--- src/rtl/frame_uart_tx.sv ---
// frame_uart_tx: streams a stored 8-bit frame from BRAM over an 8N1 UART, address 0 first.
module frame_uart_tx #(
  parameter int CLKS_PER_BIT = 564,
  parameter int NUM_PIXELS   = 256000,
  parameter int ADDR_W       = 18,
  parameter int RD_LAT       = 2
) (
  input  logic              clk,
  input  logic              rst_n,
  input  logic              start,
  input  logic              abort,
  input  logic [1:0]        bram_state,
  input  logic [7:0]        bram_dout,
  output logic [ADDR_W-1:0] tx_counter,
  output logic              transmitting,
  output logic              uart_txd,
  output logic              busy,
  output logic              done
);
  localparam int BW = $clog2((CLKS_PER_BIT > RD_LAT ? CLKS_PER_BIT : RD_LAT) + 1);
  typedef enum logic [2:0] {IDLE, FETCH, LATCH, START, DATA, STOP, FIN} state_t;
  state_t            state_q, state_d;
  logic [ADDR_W-1:0] cnt_q, cnt_d;
  logic [BW-1:0]     baud_q, baud_d;
  logic [2:0]        bit_q, bit_d;
  logic [7:0]        shift_q, shift_d;
  logic              start_prev_q;
  logic              accept, baud_last, fetch_last, last_pix;
  assign accept     = start && !start_prev_q && state_q == IDLE && bram_state == 2'b11;
  assign baud_last  = baud_q == BW'(CLKS_PER_BIT - 1);
  assign fetch_last = baud_q == BW'(RD_LAT - 1);
  assign last_pix   = cnt_q == ADDR_W'(NUM_PIXELS - 1);
  always_comb begin
    state_d = state_q;
    cnt_d   = cnt_q;
    baud_d  = baud_q + BW'(1);
    bit_d   = bit_q;
    shift_d = shift_q;
    case (state_q)
      IDLE: begin
        baud_d  = '0;
        state_d = accept ? FETCH : IDLE;
      end
      FETCH: if (fetch_last) begin
        baud_d  = '0;
        state_d = LATCH;
      end
      LATCH: begin
        baud_d  = '0;
        shift_d = bram_dout;
        state_d = START;
      end
      START: if (baud_last) begin
        baud_d  = '0;
        bit_d   = '0;
        state_d = DATA;
      end
      DATA: if (baud_last) begin
        baud_d  = '0;
        shift_d = {1'b0, shift_q[7:1]};
        bit_d   = bit_q + 3'd1;
        state_d = bit_q == 3'd7 ? STOP : DATA;
      end
      STOP: if (baud_last) begin
        baud_d  = '0;
        state_d = last_pix ? FIN : FETCH;
        cnt_d   = last_pix ? '0 : cnt_q + ADDR_W'(1);
      end
      FIN: begin
        baud_d  = '0;
        state_d = IDLE;
      end
      default: begin
        baud_d  = '0;
        state_d = IDLE;
      end
    endcase
    // abort wins over every transition, including the FIN cycle
    if (abort && state_q != IDLE) begin
      state_d = IDLE;
      cnt_d   = '0;
      baud_d  = '0;
      bit_d   = '0;
    end
  end
  always_ff @(posedge clk or negedge rst_n) begin
    if (!rst_n) begin
      state_q      <= IDLE;
      cnt_q        <= '0;
      baud_q       <= '0;
      bit_q        <= '0;
      shift_q      <= '0;
      start_prev_q <= 1'b0;
    end else begin
      state_q      <= state_d;
      cnt_q        <= cnt_d;
      baud_q       <= baud_d;
      bit_q        <= bit_d;
      shift_q      <= shift_d;
      start_prev_q <= start;
    end
  end
  assign tx_counter   = cnt_q;
  assign busy         = state_q != IDLE;
  assign transmitting = busy && state_q != FIN;
  assign done         = state_q == FIN && !abort;
  // line forced idle the moment abort is seen, truncating any byte in flight
  assign uart_txd     = abort || !(state_q == START || (state_q == DATA && !shift_q[0]));
endmodule

--- config.mk ---
export PLATFORM = asap7
export DESIGN_NAME = frame_uart_tx
export DESIGN_NICKNAME = d
export VERILOG_FILES = /design/src/rtl/frame_uart_tx.sv
export SDC_FILE = /design/constraint.sdc
export NUM_CORES = 1
export LEC_CHECK = 0
export ABC_AREA = 1
export BUFFER_PORTS_ARGS = -buffer_cell BUFx2_ASAP7_75t_R
export CAP_MARGIN = 25
export CORE_MARGIN = 1.5
export CORE_UTILIZATION = 64
export CORNER = WC
export CTS_CLUSTER_SIZE = 24
export DETAILED_ROUTE_END_ITERATION = 6
export PLACE_DENSITY_LB_ADDON = 0.1
export SYNTH_ARGS = -nofsm -noshare
export SYNTH_HDL_FRONTEND = slang
export SYNTH_SLANG_ARGS = --single-unit
--- constraint.sdc ---
# times in ps, capacitances in fF
create_clock -name clk -period 630 [get_ports clk]
set_clock_uncertainty 15 [all_clocks]
set_input_delay 126 -clock clk [delete_from_list [all_inputs] [get_ports clk]]
set_output_delay 126 -clock clk [all_outputs]
set_load 1 [all_outputs]
==> results of run 1 <==
==> critical path: cells and delay by family, from the launching register on <==
family	cells	cell delay, ps
buffers and inverters	2	84
DFF	1	130
and+or+nand+nor	4	156
==> worst paths after layout <==
kind / startpoint / depth (start not counted) / slack (ps) / to
setup / recovery: state_q[1] / 6 / 33 / uart_txd
hold reg to reg: shift_q[7] / 1 / 70 / shift_q[7]
min in group asynchronous: rst_n / 1 / 59 / tx_counter[13]
hold / removal: start / 1 / 23 / start_prev_q
setup reg to reg: state_q[0] / 9 / 103 / tx_counter[7]
max in group asynchronous: rst_n / 2 / 386 / tx_counter[9]
==> repair_timing <==
action / in CTS / in global routing
gates resized for setup: 0 / 1
setup buffers: 0 / 2
endpoints found under the hold margin: 0 / 0
endpoints found under the setup margin: 0 / 1
==> metal layers <==
layer / up-vias / GRT usage, %
M3: 175 / 15.6
M5: 0 / 2.13
M7: - / 0
M6: 0 / 0
M1: 1196 / -
M4: 25 / 1.97
M2: 1649 / 16.7
==> state kept, by name, summed over array words and instances (netlist names) <==
signal and cells:
shift_q 8, state_q 3, tx_counter 18, bit_q 3, start_prev_q 1, baud_q 10
==> layout make-up <==
cell class / count / area share, %
clock buffers: 7 / 1.43
inverters: 50 / 4.59
multi-input cells: 238 / 50.2
flip-flops and latches: 43 / 31.3
well taps: 60 / 3.36
tie cells: 43 / 3.61
repair buffers: 39 / 5.49
==> power by group <==
group / total, mW / internal, mW / leakage [nW] / switching, mW
registers: 0.0645 / 0.0559 / 82.9 / 0.00858
clock network: 0.0356 / 0.0158 / 12.3 / 0.0199
logic: 0.108 / 0.0400 / 447 / 0.0674
total: 0.208 / 0.112 / 542 / 0.0959
==> through the flow <==
stage / power [mW] / cell area [sq um] / hold WS [ps]
6_report: 0.208 / 52.1 / 23.1
5_1_grt: 0.216 / 52.1 / 16.4
4_1_cts: 0.208 / 51.9 / 20.6
3_5_place_dp: 0.173 / 51.2 / 71.4
3_3_place_gp: 0.172 / 51.2 / 70.7
2_1_floorplan: 0.167 / 47.8 / 68.3
==> placed cells by master, fill, tap and decap left out, types with 2 or more instances in the layout <==
cell type	Yosys	routed
AND2x2	13	13
AND3x1	8	8
AND3x2	5	5
AND4x1	2	2
AO21x1	18	18
AOI21x1	14	14
BUFx2	0	43
DFFASRHQNx1	43	43
INVx1	43	43
INVx2	4	3
INVx4	3	3
NAND2x1	39	39
NAND2x2	17	17
NAND3x1	16	16
NOR2x1	41	41
NOR2x2	3	3
NOR3x1	3	3
NOR3x2	2	2
OA21x2	6	6
OAI21x1	24	24
OR3x1	12	12
TIEHIx1	1	43
XOR2x2	7	7
==> logic make-up (layout without fill, tap and decap cells) <==
| family | Yosys count | count (layout) |
|---|---|---|
| compound gates | 65 | 65 |
| other cells | 1 | 43 |
| flops | 43 | 43 |
| xor+xnor | 8 | 8 |
| buf+inv | 57 | 96 |
| simple gates | 165 | 165 |
==> flow_metrics.tcl, run 1 <==
set metrics [dict create \
    fin_tns_setup_ps 0 \
    max-cap-violations 0 \
    insertion_delay_ps 83 \
    clock-sinks 43 \
    period_share_pct 94.7 \
    critPathCaptureType "output pin" \
    first_global_vias 2960 \
    slew_headroom_pct 29.3 \
    vias_per_cell 6.34 \
    critPathKind "reg2out" \
    gp_congestion 0.577 \
    dp.cells 471 \
    max_stage_delay_ps 130 \
    critical_path.cell_chain "NAND2x2, NOR2x1, INVx3, AND2x2, OR3x1, BUFx2" \
    ys_seq_area_share_pct 35.5 \
    synth_area_per_cell_sq_um 0.136 \
    dr_wl_m3_um 411 \
    slew_viol_final 0 \
    max-clock-path-buffers 2 \
    synth_fa_ha_area_share_pct 0 \
    worstPathArrival_ps 456 \
    fin_nets 434 \
    cts_buffers 5 \
    synth-simple-area-share_pct 38.6 \
    layout.cells.non_filler 480 \
    die_w_um 11.5 \
    vias 3045 \
    die_y_um 11.5 \
    syn-instance-count 339 \
    critical-path-slowest-cell "DFFASRHQNx1" \
    firstDrtPassIters 4 \
    drc 0 \
    cts.root.buffer_cell "BUFx2" \
    peakVddDrop_v 0.00124 \
    wl_um 790 \
    ant_nets 0 \
    seqCellArea_sq_um 16.3 \
    tightest_slew_ps 226 \
    multi_input_area_sq_um 26.1 \
    row_count 30 \
    worstPathRequired_ps 489 \
    synth_seq_cells 43 \
    setup_ws_ps 33.1 \
    track_usage_pct 7.52 \
    die-area_sq_um 132 \
    max_freq_mhz 1680 \
    min_path_type "in2reg" \
    core_area_sq_um 68.2 \
    ios 36 \
    routed.top_layer "M5" \
    synth_warnings 1 \
    n_antenna_cell 0 \
    dp_slack_ps 103 \
    synth_top_area_share_pct 35.5 \
    wl_m2_um 283 \
    clkTransAtPathRegs_ps 61 \
    grt_overflow 0 \
    synthArstFlopShare_pct 100 \
    synth_compound_area_share_pct 15.6 \
    grt_first_pass_wirelength_um 1340 \
    ys_types 33 \
    htreeDepth 2 \
    cts_tree "done" \
    io_buffers 35 \
    routedWlPerCell_um 1.65 \
    synth_common_cells "43 x DFFASRHQNx1, 43 x INVx1, 41 x NOR2x1" \
    initial_core_util_pct 67.3 \
    yosysTopAreaCell "DFFASRHQNx1" \
    startpoint_type "flop" \
    place_hpwl_um 616 \
    dr_wl_m4_um 75 \
    yosys_most_used_dff "DFFASRHQNx1" \
    yosys-top-cells-area "DFFASRHQNx1 35%, NOR2x1 7.8%, NAND2x1 7.4%, OAI21x1 6.1%, NAND3x1 5.6%" \
    fin_util_pct 76.3 \
    p_leak_nw 542 \
    synth_comb_area_leader "simple AND/OR/NAND/NOR gates" \
    post_route_cells_drive_above_1_share_pct 26.4 \
    synth-xor-area-share_pct 2.79 \
    area_growth_pct 13.3 \
    fin_crit_ps 597 \
    pwr_density_cell_mw_per_mm2 4000 \
    grt_start_max_net_pins 33 \
    finalHoldViolations 0 \
    ctsHoldBuffers 0 \
    fillerInstances 356 \
    setup_viol 0 \
    cp_max_fo 18 \
    syn_area_sq_um 45.9 \
    rsz0062_at_grt "no" \
    status "finished, final reports clean" \
    first_iter_violations 95 \
]
Note: power is estimated with default switching activity, not from simulation.
==> run 2, diff against run 1 <==
--- a/config.mk
+++ b/config.mk
@@ -6,13 +6,13 @@
 export NUM_CORES = 1
 export LEC_CHECK = 0
 export ABC_AREA = 1
-export BUFFER_PORTS_ARGS = -buffer_cell BUFx2_ASAP7_75t_R
 export CAP_MARGIN = 25
 export CORE_MARGIN = 1.5
-export CORE_UTILIZATION = 64
+export CORE_UTILIZATION = 65
 export CORNER = WC
 export CTS_CLUSTER_SIZE = 24
 export DETAILED_ROUTE_END_ITERATION = 6
+export DONT_BUFFER_PORTS = 1
 export PLACE_DENSITY_LB_ADDON = 0.1
 export SYNTH_ARGS = -nofsm -noshare
 export SYNTH_HDL_FRONTEND = slang
==> constraint.sdc (replaced) <==
# times in ps, capacitances in fF
create_clock -name clk -period 630 [get_ports clk]
set_clock_uncertainty 15 [all_clocks]
set_input_delay 126 -clock clk [delete_from_list [all_inputs] [get_ports clk]]
set_output_delay 126 -clock clk [all_outputs]
set_load 2 [all_outputs]
==> flow_metrics.tcl, run 2 (synthesis gave the netlist of run 1 again) <==
set metrics [dict create \
    placed_area_sq_um 48.5 \
    htreeDepth 2 \
    cts_buffers 5 \
    grt_overflow 0 \
    startpoint_type "flop" \
    max_freq_mhz 1660 \
    max_stage_delay_ps 140 \
    die_y_um 11.4 \
    track_usage_pct 7.12 \
    grt_util_m2_pct 15.8 \
    grt_use_m3_pct 14.8 \
    cts_tree "done" \
    vias 2925 \
    clkTransAtPathRegs_ps 59 \
    firstDrtPassIters 3 \
    area_growth_pct 7.68 \
    finalHoldViolations 0 \
    drc 0 \
    worstPathRequired_ps 489 \
    most-common-layout-cells "43 x INVx1, 43 x DFFASRHQNx1, 43 x TIEHIx1" \
    row_count 30 \
    peakVddDrop_v 0.00145 \
    fin_nets 398 \
    grt_first_pass_wirelength_um 1260 \
    die-area_sq_um 130 \
    min_path_cells 2 \
    reg2reg_depth 7 \
    min_path_type "in2reg" \
    min_to "shift_q[7]" \
    cts.root.buffer_cell "BUFx2" \
    rr_endpoint "baud_q[4]" \
    max-cap-violations 0 \
    p_leak_nw 483 \
    period_share_pct 95.4 \
    setup_viol 0 \
    status "finished, final reports clean" \
    first_iter_violations 60 \
    vias_per_cell 6.57 \
    use_m4_pct 2.12 \
    core_area_sq_um 67.8 \
    critical-path-slowest-cell "DFFASRHQNx1" \
    cp_max_fo 18 \
    post_route_cells_drive_above_1_share_pct 19.7 \
    io_buffers 0 \
    postCtsSetupRepairBufs 0 \
    hp-start "bram_dout[7]" \
    wl_um 744 \
    largest_reg_flops 18 \
    fin_hold_ws_ps 16.8 \
    place_hpwl_um 583 \
    ant_nets 0 \
    slew_headroom_pct 58.8 \
    insertion_delay_ps 82 \
    max-clock-path-buffers 2 \
    die_w_um 11.4 \
    busiest_layer "M2" \
    power.total_mw 0.203 \
    worstPathArrival_ps 460 \
    ios 36 \
    dp_slack_ps 124 \
    fin_area_sq_um 49.5 \
    pwr_density_cell_mw_per_mm2 4100 \
    routedWlPerCell_um 1.67 \
    slew_viol_final 0 \
    clock-sinks 43 \
    layout.cells.non_filler 445 \
    critPathKind "reg2out" \
    fin_crit_ps 601 \
    fin_util_pct 73.0 \
    fin_tns_setup_ps 0 \
    n_antenna_cell 0 \
    first_global_vias 2730 \
    r2r_setup_slack_ps 113 \
    ctsHoldBuffers 2 \
    grt_start_max_net_pins 44 \
    initial_core_util_pct 67.8 \
    rsz0062_at_grt "no" \
    critPathCaptureType "output pin" \
    critical_path.cell_chain "NAND2x2, NOR2x1, INVx2, AND2x2, OR3x1" \
    dp.cells 435 \
    setup_ws_ps 28.9 \
    r2r-start "state_q[2]" \
    gp_congestion 0.558 \
    tightest_slew_ps 132 \
]
-- run 2: worst max path at each step --
stage                     startpoint        end  slack (ps)  cells after the start
after global placement    state_q[2]  baud_q[4]         127                      7
after floorplan           state_q[0]   uart_txd         178                      5
final                     state_q[0]   uart_txd          29                      5
after detailed placement  state_q[2]  baud_q[2]         124                      7
after CTS                 state_q[0]   uart_txd          26                      5
after global routing      state_q[0]   uart_txd           7                      5
-- run 2: per-layer routing --
| layer | wire length, um | share of wire, % |
|---|---|---|
| M3 | 378 | 51 |
| M7 | 0 | 0 |
| M4 | 61 | 8.2 |
| M6 | 0 | 0 |
| M2 | 279 | 38 |
| M5 | 24 | 3.2 |
-- run 2: power breakdown --
group,switching [mW],internal (mW)
clock network,0.0199,0.0140
logic,0.0675,0.0362
registers,0.00908,0.0559
-- run 2: cell type report --
type / instances / area, sq um
well taps: 60 / 1.75
flip-flops and latches: 43 / 16.3
clock buffers: 8 / 0.714
multi-input cells: 238 / 26.1
tie cells: 43 / 1.88
fillers: 351 / 18.3
repair buffers: 3 / 0.306
inverters: 50 / 2.38
-- run 2: worst max-delay path, delay by kind of cell, from the launching register on --
kind | cells | cell delay (ps)
AND/OR/NAND/NOR | 4 | 167
flip-flops | 1 | 140
buffers and inverters | 1 | 69
